## src/rtl/fp_normalize_round_if.sv

```systemverilog
// fp_normalize_round_if: upstream operand and downstream result handshakes of the normalize/round stage
interface fp_normalize_round_if;
  logic inValid;
  logic inReady;
  logic [23:0] alignedResult;
  logic carryOut;
  logic alignedSign;
  logic [7:0] exponentOut;
  logic guardBit;
  logic roundBit;
  logic stickyBit;
  logic outValid;
  logic outReady;
  logic normalizedSign;
  logic [7:0] normalizedExponent;
  logic [22:0] normalizedMantissa;
  modport master (
    output inValid, alignedResult, carryOut, alignedSign, exponentOut, guardBit, roundBit, stickyBit, outReady,
    input inReady, outValid, normalizedSign, normalizedExponent, normalizedMantissa
  );
  modport slave (
    input inValid, alignedResult, carryOut, alignedSign, exponentOut, guardBit, roundBit, stickyBit, outReady,
    output inReady, outValid, normalizedSign, normalizedExponent, normalizedMantissa
  );
endinterface

```

## src/rtl/fp_normalize_round.sv

```systemverilog
// fp_normalize_round: bit-serial normalize then round-to-nearest-even for the FP adder
// FP_NORM_FLUSH_DENORM_EN flushes denormal results to signed zero instead of gradual underflow
module fp_normalize_round (
  input logic clk,
  input logic reset,
  fp_normalize_round_if.slave bus
);
  typedef enum logic [1:0] {IDLE, NORM, ROUND, DONE} state_t;
  state_t state, stateNext;
  logic [24:0] m, mNext, mRnd;
  logic [8:0] e, eNext, eRnd;
  logic g, r, s, sign, gNext, rNext, sNext, signNext, inc, done;
  assign done = state == DONE;
  assign bus.inReady = state == IDLE && !reset;
  assign bus.outValid = done;
  assign bus.normalizedSign = done & sign;
  assign bus.normalizedExponent = done ? e[7:0] : '0;
  assign bus.normalizedMantissa = done ? m[22:0] : '0;
  always_ff @(posedge clk) begin
    if (reset) begin
      state <= IDLE;
      m <= '0;
      e <= '0;
      g <= 1'b0;
      r <= 1'b0;
      s <= 1'b0;
      sign <= 1'b0;
    end else begin
      state <= stateNext;
      m <= mNext;
      e <= eNext;
      g <= gNext;
      r <= rNext;
      s <= sNext;
      sign <= signNext;
    end
  end
  always_comb begin
    stateNext = state;
    mNext = m;
    eNext = e;
    gNext = g;
    rNext = r;
    sNext = s;
    signNext = sign;
    inc = g & (r | s | m[0]);
    mRnd = m + {24'd0, inc};
    eRnd = e;
    if (mRnd[24]) begin
      mRnd = mRnd >> 1;
      eRnd = e + 9'd1;
    end
    // a denormal that rounds up into the hidden bit becomes the smallest normal
    if (eRnd == 9'd0 && mRnd[23]) eRnd = 9'd1;
    if (eRnd >= 9'd255) begin
      eRnd = 9'd255;
      mRnd = '0;
    end
    unique case (state)
      IDLE: if (bus.inValid) begin
        mNext = {bus.carryOut, bus.alignedResult};
        eNext = {1'b0, bus.exponentOut};
        gNext = bus.guardBit;
        rNext = bus.roundBit;
        sNext = bus.stickyBit;
        signNext = bus.alignedSign;
        stateNext = NORM;
      end
      NORM: if (m == '0 && !(g | r | s)) begin
        eNext = '0;
        stateNext = DONE;
      end else if (m[24]) begin
        mNext = m >> 1;
        gNext = m[0];
        rNext = g;
        sNext = s | r;
        eNext = e + 9'd1;
      end else if (!m[23] && e > 9'd1) begin
        mNext = {m[23:0], g};
        gNext = r;
        rNext = 1'b0;
        eNext = e - 9'd1;
      end else if (!m[23]) begin
`ifdef FP_NORM_FLUSH_DENORM_EN
        eNext = '0;
        mNext = '0;
        gNext = 1'b0;
        rNext = 1'b0;
        sNext = 1'b0;
        stateNext = DONE;
`else
        eNext = '0;
        stateNext = ROUND;
`endif
      end else stateNext = ROUND;
      ROUND: begin
        mNext = mRnd;
        eNext = eRnd;
        stateNext = DONE;
      end
      DONE: if (bus.outReady) stateNext = IDLE;
      default: stateNext = IDLE;
    endcase
  end
endmodule

```

## src/flat_wrapper.sv

```systemverilog
// flat-port wrapper written by rule: the top's interface ports become plain ports
module fp_normalize_round_flat 
  (clk, reset, bus_inValid, bus_alignedResult, bus_carryOut, bus_alignedSign, bus_exponentOut, bus_guardBit, bus_roundBit, bus_stickyBit, bus_outReady, bus_inReady, bus_outValid, bus_normalizedSign, bus_normalizedExponent, bus_normalizedMantissa);
  fp_normalize_round_if bus_i ();
  input logic clk;
  input logic reset;
  input wire logic [$bits(bus_i.inValid)-1:0] bus_inValid;
  input wire logic [$bits(bus_i.alignedResult)-1:0] bus_alignedResult;
  input wire logic [$bits(bus_i.carryOut)-1:0] bus_carryOut;
  input wire logic [$bits(bus_i.alignedSign)-1:0] bus_alignedSign;
  input wire logic [$bits(bus_i.exponentOut)-1:0] bus_exponentOut;
  input wire logic [$bits(bus_i.guardBit)-1:0] bus_guardBit;
  input wire logic [$bits(bus_i.roundBit)-1:0] bus_roundBit;
  input wire logic [$bits(bus_i.stickyBit)-1:0] bus_stickyBit;
  input wire logic [$bits(bus_i.outReady)-1:0] bus_outReady;
  output wire logic [$bits(bus_i.inReady)-1:0] bus_inReady;
  output wire logic [$bits(bus_i.outValid)-1:0] bus_outValid;
  output wire logic [$bits(bus_i.normalizedSign)-1:0] bus_normalizedSign;
  output wire logic [$bits(bus_i.normalizedExponent)-1:0] bus_normalizedExponent;
  output wire logic [$bits(bus_i.normalizedMantissa)-1:0] bus_normalizedMantissa;
  assign bus_i.inValid = bus_inValid;
  assign bus_i.alignedResult = bus_alignedResult;
  assign bus_i.carryOut = bus_carryOut;
  assign bus_i.alignedSign = bus_alignedSign;
  assign bus_i.exponentOut = bus_exponentOut;
  assign bus_i.guardBit = bus_guardBit;
  assign bus_i.roundBit = bus_roundBit;
  assign bus_i.stickyBit = bus_stickyBit;
  assign bus_i.outReady = bus_outReady;
  assign bus_inReady = bus_i.inReady;
  assign bus_outValid = bus_i.outValid;
  assign bus_normalizedSign = bus_i.normalizedSign;
  assign bus_normalizedExponent = bus_i.normalizedExponent;
  assign bus_normalizedMantissa = bus_i.normalizedMantissa;
  fp_normalize_round u_core (.clk(clk), .reset(reset), .bus(bus_i));
endmodule
```

## config.mk

```make
export PLATFORM = asap7
export DESIGN_NAME = fp_normalize_round_flat
export DESIGN_NICKNAME = d
export VERILOG_FILES = /design/src/rtl/fp_normalize_round_if.sv /design/src/rtl/fp_normalize_round.sv /design/src/flat_wrapper.sv
export SDC_FILE = /design/constraint.sdc
export NUM_CORES = 1
export LEC_CHECK = 0
export ABC_CLOCK_PERIOD_IN_PS = 380
export BUFFER_PORTS_ARGS = -buffer_cell BUFx2_ASAP7_75t_R
export CORE_ASPECT_RATIO = 1.5
export CORE_MARGIN = 1.5
export CORE_UTILIZATION = 45
export CORNER = BC
export CTS_BUF_LIST = BUFx4_ASAP7_75t_R
export DETAILED_ROUTE_END_ITERATION = 10
export PLACE_DENSITY = 0.67
export SLEW_MARGIN = 20
export SYNTH_ARGS = -nofsm -noshare
export SYNTH_HDL_FRONTEND = slang
export SYNTH_SLANG_ARGS = --single-unit
```

## constraint.sdc

```tcl
# times in ps, capacitances in fF
create_clock -name clk -period 380 [get_ports clk]
set_input_delay 114 -clock clk [delete_from_list [all_inputs] [get_ports clk]]
set_output_delay 114 -clock clk [all_outputs]
set_load 10 [all_outputs]
```

==> impl_metrics.json, run 1 <==
{
  "finalMaxSlewViolations": 0,
  "dp.cells": 731,
  "rows": 54,
  "min_period_ps": 345,
  "ios": 75,
  "drc": 0,
  "h-tree-depth": 2,
  "post_drt_wl_per_cell_um": 2.39,
  "hold_viol_final": 0,
  "clock_path_buffers": 2,
  "cts_num_sinks": 40,
  "synth_warnings": 1,
  "relSlewSlack": 0.555,
  "die_width_um": 12.9,
  "path_class": "register to register",
  "drt_iter0_markers": 176,
  "syn_inst": 577,
  "status": "finished clean",
  "portBuffers": 74,
  "grt.total_usage": 0.0911,
  "required_ps": 415,
  "clkLatencyLatePin_ps": 44,
  "netlist-cell-type-count": 35,
  "m2_length_um": 550,
  "gp_congestion": 0.557,
  "synthFlopType": "DFFHQNx1",
  "drive_above_1_share": 0.441,
  "grt_remaining_overflow": 0,
  "post-route-util": 0.511,
  "ctsRootBufferMaster": "BUFx4",
  "stdcell_count": 739,
  "dpl_cell_area_um2": 72.5,
  "n_antenna_cell": 0,
  "num_vias": 5823,
  "synth-seq-cells": 40,
  "rsz0062_at_grt": "false",
  "m4_wirelength_um": 176,
  "route.m3.wl_um": 963,
  "cts_buffers": 5,
  "ctsResizeCount": 0,
  "end_kind": "register",
  "fmax_mhz": 2900,
  "drt_first_pass_iters": 4,
  "stdcell_area_um2": 73.3,
  "syn_area_um2": 66.0,
  "seqPwrFrac": 0.229,
  "drv_cap": 0,
  "yosysSeqAreaShare": 0.177,
  "p_sw_uw": 599,
  "arrival_ps": 380,
  "coreArea_um2": 143,
  "area_growth_pct": 11.0,
  "nets": 671,
  "cts_tree": "built",
  "finClkSkew_ps": 4.05,
  "setup_violations": 0,
  "startpoint_type": "register",
  "p_leak_uw": 0.0455,
  "tns_ps": 0,
  "final.period_utilization": 0.908,
  "die_h_um": 17.8,
  "p_sw_frac": 0.450,
  "wl_um": 1770,
  "grt_pass1_wl_um": 2740,
  "syn_avg_cell_area_um2": 0.114,
  "ant_nets": 0,
  "worst_pin_slew_ps": 142,
  "powerDensity_nw_per_um2": 18200,
  "path_max_fanout": 21,
  "grt_max_degree": 29,
  "hold_buffers": 0,
  "cts_setup_buffers": 0,
  "async_flop_share": 0,
  "ir_worst_vdd_mv": 5.51,
  "clkSlewWorstSetupHoldPaths_ps": 21,
  "dieArea_um2": 230,
  "power.total_uw": 1330,
  "hp-class": "register to register",
  "clockPowerShare": 0.074,
  "p_int_uw": 731,
  "place_hpwl_um": 1320,
  "grt_pass1_vias": 5408,
  "routed_via_density": 7.88,
  "start_util": 0.460,
  "synth_nets": 618,
  "combPwrFrac": 0.697
}
## through the flow
stage / worst slack (ps) / hold slack [ps]
2_1_floorplan: 40.6 / 42.7
3_3_place_gp: 43.6 / 45.4
3_5_place_dp: 40.4 / 44.9
4_1_cts: 41.7 / 46.1
5_1_grt: 29.8 / 49.6
6_report: 34.8 / 45.4
## sequential cells by signal (all words and copies together) (netlist names)
register      count
u_core.s          1
u_core.m         25
u_core.state      2
u_core.g          1
u_core.sign       1
u_core.e          9
u_core.r          1
## critical path: stages (launching register included)
cell	delay, ps
DFFHQNx1	41
OR5x1	46
OR5x1	54
NOR3x2	23
XNOR2x2	39
OR3x1	33
AOI21x1	18
AND4x2	54
AO21x2	21
## power groups by stage
stage	clock network (uW)	logic (uW)	registers [uW]
2_1_floorplan	0	852	277
3_3_place_gp	0	915	310
3_5_place_dp	0	921	311
4_1_cts	98.8	923	304
5_1_grt	103	960	308
6_report	98.4	927	305
## metal layers
metal | up-vias | part of all wire | track usage
M2 | 3120 | 0.31 | 0.175
M3 | 419 | 0.55 | 0.209
M1 | 2206 | - | -
M7 | - | 0 | 0
M4 | 78 | 0.10 | 0.0219
M5 | 0 | 0.043 | 0.0307
M6 | 0 | 0 | 0
## Yosys cell counts (all sizes together), types with 2 or more instances
master	n	area, um2
OA21	17	1.74
OR3	23	2.01
AND3	25	2.19
XOR2	9	1.44
AND4	12	1.24
OA211	19	2.22
AO21	61	5.63
OR5	8	0.933
XNOR2	12	1.92
AOI211	8	1.40
BUF	67	5.41
AND2	33	2.89
AO32	7	0.816
AO22	4	0.525
NAND2	35	3.06
OR2	14	1.22
NOR2	36	3.15
OR4	9	0.919
OA31	5	1.09
INV	51	2.23
OA222	25	4.37
OAI21	7	0.816
NOR3	2	0.452
OAI22	22	3.21
DFFHQN	40	11.7
AO221	11	1.60
AOI21	12	1.40
## layout make-up
type | instances | area (um2)
Timing Repair Buffer | 113 | 8.81
Clock buffer | 6 | 0.612
Clock inverter | 2 | 0.131
Tap cell | 108 | 3.15
Multi-Input combinational cell | 419 | 46.7
Fill cell | 822 | 70.0
Sequential cell | 40 | 11.7
Inverter | 51 | 2.23
## path summary, 6_finish.rpt
check / slack [ps] / from / to / cells past startpoint
min: 45 / u_core.s / u_core.s / 1
max: 35 / u_core.m[16] / u_core.m[1] / 8
max reg2reg: 35 / u_core.m[16] / u_core.m[1] / 8
min reg2reg: 45 / u_core.s / u_core.s / 1
## kinds of logic (layout without fill, tap and decap cells)
| family | count (synthesis) | after routing | share of synthesized area |
|---|---|---|---|
| AO/OA/AOI/OAI | 199 | 199 | 0.378 |
| XOR/XNOR | 21 | 21 | 0.0510 |
| buffers and inverters | 118 | 172 | 0.116 |
| flip-flops | 40 | 40 | 0.177 |
| AND/OR/NAND/NOR | 199 | 199 | 0.278 |
## layout by cell type (no fill, tap or decap), types with 4 or more instances in the layout
| cell type | instances |
|---|---|
| XOR2x2 | 9 |
| BUFx2 | 74 |
| OA21x2 | 17 |
| AOI211x1 | 8 |
| AND4x1 | 11 |
| OAI22x1 | 22 |
| OR3x1 | 23 |
| OA222x2 | 25 |
| AND3x1 | 25 |
| AO32x1 | 7 |
| AO22x1 | 4 |
| AO21x2 | 20 |
| XNOR2x2 | 12 |
| OR5x1 | 8 |
| NAND2x1 | 35 |
| OR4x1 | 9 |
| INVx1 | 51 |
| OA31x2 | 5 |
| AND2x2 | 33 |
| NOR2x1 | 36 |
| OAI21x1 | 7 |
| AO21x1 | 41 |
| DFFHQNx1 | 40 |
| AO221x1 | 11 |
| BUFx4 | 6 |
| AOI21x1 | 12 |
| BUFx3 | 39 |
| OR2x2 | 14 |
| OA211x2 | 19 |
Power figures use the tool's default switching activity.
==> run 2, diff against run 1 <==
--- a/config.mk
+++ b/config.mk
@@ -11,7 +11,6 @@
 export CORE_MARGIN = 1.5
 export CORE_UTILIZATION = 45
 export CORNER = BC
-export CTS_BUF_LIST = BUFx4_ASAP7_75t_R
 export DETAILED_ROUTE_END_ITERATION = 10
 export PLACE_DENSITY = 0.67
 export SLEW_MARGIN = 20
==> impl_metrics.json, run 2 (synthesized netlist as in run 1, its figures left out) <==
{
  "cts_setup_buffers": 0,
  "grt_remaining_overflow": 0,
  "rsz0062_at_grt": "false",
  "gp_congestion": 0.557,
  "largest_register_ffs": 25,
  "cpMostUsedCell": "OR5x1",
  "layout_commonest_cell": "BUFx2",
  "cp_slowest_cell": "OR5x1",
  "route.m3.wl_um": 965,
  "tns_ps": 0,
  "grt.total_usage": 0.0908,
  "ir_worst_vdd_mv": 5.55,
  "final.period_utilization": 0.907,
  "ant_nets": 0,
  "n_antenna_cell": 0,
  "drt_first_pass_iters": 4,
  "area_growth_pct": 11.3,
  "path_class": "register to register",
  "nets": 671,
  "powerDensity_nw_per_um2": 18300,
  "min_period_ps": 345,
  "hold_buffers": 0,
  "post_drt_wl_per_cell_um": 2.40,
  "critPathMaxStageDelay_ps": 54,
  "final_cell_mix": "BUFx2, INVx1, AO21x1, DFFHQNx1, BUFx3",
  "wl_um": 1770,
  "coreArea_um2": 143,
  "grt_max_degree": 29,
  "stdcell_count": 739,
  "drive_above_1_share": 0.441,
  "relSlewSlack": 0.547,
  "status": "finished clean",
  "hp-class": "register to register",
  "m4_wirelength_um": 173,
  "end_kind": "register",
  "reg_top3": "u_core.m x25, u_core.e x9, u_core.state x2",
  "ctsRootBufferMaster": "BUFx4",
  "grt_pass1_wl_um": 2730,
  "clkSlewWorstSetupHoldPaths_ps": 21,
  "clock_path_buffers": 2,
  "drv_cap": 0,
  "finalMaxSlewViolations": 0,
  "path_max_fanout": 21,
  "dieArea_um2": 230,
  "die_h_um": 17.8,
  "portBuffers": 74,
  "m2_length_um": 556,
  "place_hpwl_um": 1320,
  "fmax_mhz": 2900,
  "ctsResizeCount": 0,
  "rows": 54,
  "clkLatencyLatePin_ps": 44,
  "arrival_ps": 380,
  "worst_pin_slew_ps": 145,
  "setup_violations": 0,
  "path_cells": "OR5x1, OR5x1, NOR3x2, XNOR2x2, OR3x1, AOI21x1, AND4x2, AO21x2",
  "top_register": "u_core.m",
  "start_util": 0.460,
  "routed_via_density": 7.90,
  "cts_buffers": 5,
  "required_ps": 415,
  "cts_tree": "built",
  "p_leak_uw": 0.0457,
  "grt_pass1_vias": 5405,
  "drt_iter0_markers": 179,
  "finClkSkew_ps": 3.78,
  "drc": 0,
  "ios": 75,
  "hold_viol_final": 0,
  "die_width_um": 12.9,
  "startpoint_type": "register",
  "dp.cells": 731,
  "num_vias": 5836,
  "h-tree-depth": 2,
  "cts_num_sinks": 40
}
run 2: cell count changes in the layout (fill, tap and decap cells not counted):
| cell | before | now |
|---|---|---|
| BUFx12 | 0 | 1 |
| BUFx2 | 74 | 75 |
| BUFx4 | 6 | 5 |
| INVx2 | 1 | 0 |
run 2: per-layer routing:
layer | track usage | share of wire | up-vias
M6 | 0 | 0 | 0
M4 | 0.0219 | 0.098 | 72
M7 | 0 | 0 | -
M5 | 0.0295 | 0.042 | 0
M2 | 0.175 | 0.31 | 3147
M3 | 0.209 | 0.54 | 411
M1 | - | - | 2206
run 2: path summary, 6_finish.rpt:
| check | startpoint | to | slack (ps) | depth (start not counted) |
|---|---|---|---|---|
| max | u_core.m[16] | u_core.m[1] | 35 | 8 |
| max reg2reg | u_core.m[16] | u_core.m[1] | 35 | 8 |
| min | u_core.s | u_core.s | 46 | 1 |
| min reg2reg | u_core.s | u_core.s | 46 | 1 |
run 2: cell type report:
class                           instances  area (um2)
Timing Repair Buffer                  113        8.81
Fill cell                             822        69.9
Tap cell                              108        3.15
Inverter                               51        2.23
Clock inverter                          1      0.0729
Multi-Input combinational cell        419        46.7
Clock buffer                            7       0.816
Sequential cell                        40        11.7
run 2: critical path: cells and delay by family, from the launching register on:
kind | cells | cell delay [ps]
simple gates | 5 | 210
flops | 1 | 40
xor+xnor | 1 | 39
compound gates | 2 | 39
run 2: where the power goes:
part           internal, uW  switching, uW  total [uW]
registers               248           56.1         305
logic                   442            485         927
clock network          54.1           58.4         112
run 2: stage by stage:
step           total power [uW]  worst slack [ps]  utilization  hold WS, ps  instance area (um2)
5_1_grt                    1380              29.9        0.512         49.7                 73.4
3_5_place_dp               1230              40.4        0.506         44.9                 72.5
4_1_cts                    1340              41.7        0.512         46.1                 73.4
6_report                   1340              35.3        0.512         45.5                 73.4
3_3_place_gp               1220              43.6        0.506         45.4                 72.5
2_1_floorplan              1130              40.6            -         42.7                 66.0
==> run 3, diff against run 2 <==
--- a/config.mk
+++ b/config.mk
@@ -13,6 +13,8 @@
 export CORNER = BC
 export DETAILED_ROUTE_END_ITERATION = 10
 export PLACE_DENSITY = 0.67
+export REMOVE_ABC_BUFFERS = 1
+export SETUP_SLACK_MARGIN = 40.0
 export SLEW_MARGIN = 20
 export SYNTH_ARGS = -nofsm -noshare
 export SYNTH_HDL_FRONTEND = slang
==> impl_metrics.json, run 3 (synthesized netlist as in run 1, its figures left out) <==
{
  "h-tree-depth": 2,
  "combPwrFrac": 0.661,
  "dpl_cell_area_um2": 71.9,
  "final_cell_mix": "BUFx2, INVx1, AO21x1, DFFHQNx1, NOR2x1",
  "route.m3.wl_um": 986,
  "path_class": "register to register",
  "post_drt_wl_per_cell_um": 2.40,
  "portBuffers": 74,
  "required_ps": 418,
  "crit_path_start": "u_core.m[15]",
  "clock_path_buffers": 2,
  "drv_cap": 0,
  "cp_slowest_cell": "OR5x1",
  "drc": 0,
  "n_antenna_cell": 0,
  "hold_viol_final": 0,
  "drive_above_1_share": 0.437,
  "end_kind": "register",
  "power.total_uw": 1350,
  "routed_via_density": 7.92,
  "critical-path-top-delay-family": "simple AND/OR/NAND/NOR gates",
  "p_sw_frac": 0.442,
  "worst_pin_slew_ps": 137,
  "clkLatencyLatePin_ps": 45,
  "grt_pass1_wl_um": 2690,
  "rsz0062_at_grt": "false",
  "multiInputGateArea_um2": 46.8,
  "start_util": 0.460,
  "reg_top3": "u_core.m x25, u_core.e x9, u_core.state x2",
  "cts_setup_buffers": 0,
  "min_from": "u_core.s",
  "m4_wirelength_um": 134,
  "num_vias": 5808,
  "clkSlewWorstSetupHoldPaths_ps": 22,
  "p_int_uw": 754,
  "p_leak_uw": 0.0452,
  "arrival_ps": 369,
  "largest_register_ffs": 25,
  "min_path_cells": 1,
  "cp.depth": 9,
  "cts_num_sinks": 40,
  "place_hpwl_um": 1300,
  "drt_iter0_markers": 114,
  "setup_violations": 0,
  "rows": 54,
  "status": "finished clean",
  "drt_first_pass_iters": 4,
  "seqPwrFrac": 0.241,
  "ir_worst_vdd_mv": 4.79,
  "startpoint_type": "register",
  "rr_startpoint": "u_core.m[15]",
  "m2_length_um": 573,
  "powerDensity_nw_per_um2": 18500,
  "coreArea_um2": 143,
  "die_h_um": 17.8,
  "top_register": "u_core.m",
  "die_width_um": 12.9,
  "final.period_utilization": 0.873,
  "relSlewSlack": 0.572,
  "ios": 75,
  "layout_commonest_cell": "BUFx2",
  "filler_cell_count": 811,
  "critPathMaxStageDelay_ps": 54,
  "reg2reg_depth": 9,
  "regArea_um2": 11.7,
  "cts_tree": "built",
  "min_period_ps": 332,
  "path_max_fanout": 20,
  "ff2ff_setup_slack_ps": 48,
  "ctsRootBufferMaster": "BUFx4",
  "p_sw_uw": 597,
  "stdcell_area_um2": 73.1,
  "gp_congestion": 0.578,
  "cts_buffers": 5,
  "grt_max_degree": 29,
  "clockPowerShare": 0.098,
  "area_growth_pct": 10.9,
  "dieArea_um2": 230,
  "finClkSkew_ps": 4.44,
  "grt_remaining_overflow": 0,
  "fmax_mhz": 3020,
  "grt.total_usage": 0.0890,
  "ant_nets": 0,
  "wl_um": 1760,
  "finalMaxSlewViolations": 0,
  "nets": 665,
  "path_cells": "OR5x1, OR5x1, NOR3x2, XNOR2x2, BUFx3, OR3x1, XOR2x2, OA21x2, OA31x2",
  "tns_ps": 0,
  "grt_pass1_vias": 5326,
  "cpMostUsedCell": "OR5x1",
  "hp-class": "register to register",
  "critPathBufInv": 1
}
==> run 3: layout make-up <==
cell class,count,area share
multi-input cells,420,0.640
flip-flops and latches,40,0.160
repair buffers,106,0.112
well taps,108,0.0431
inverters,51,0.0305
clock buffers,8,0.0150
==> run 3: per-layer routing <==
metal  global-route usage  up-vias  part of all wire
M1                      -     2198                 -
M2                  0.172     3163              0.33
M3                  0.211      372              0.56
M4                 0.0136       71             0.076
M5                 0.0259        2             0.033
M6                      0        2                 0
M7                0.00294        -            0.0034
==> run 3: worst paths after layout <==
check,to
min reg2reg,u_core.s
max,u_core.e[2]
min,u_core.s
max reg2reg,u_core.e[2]
==> run 3: per-stage QoR <==
step                      hold WS (ps)  utilization  std cells  worst slack, ps
after floorplan                   42.5            -        510            -7.80
after global placement            45.4        0.502        724             46.3
after detailed placement          45.8        0.502        724             41.9
after CTS                         46.5        0.509        732             44.2
after global routing              48.0        0.510        733             42.7
final                             46.2        0.510        733             48.4
==> run 3: power groups by stage <==
stage | combinational (uW) | clock (uW) | sequential (uW)
2_1_floorplan | 676 | 0 | 384
3_3_place_gp | 881 | 0 | 329
3_5_place_dp | 886 | 0 | 331
4_1_cts | 888 | 132 | 324
5_1_grt | 925 | 136 | 329
6_report | 894 | 133 | 325
==> run 3: repair_timing <==
item | CTS | global route
gates resized for setup | 0 | 2
setup endpoints to repair | 0 | 24
hold buffers | 0 | 0
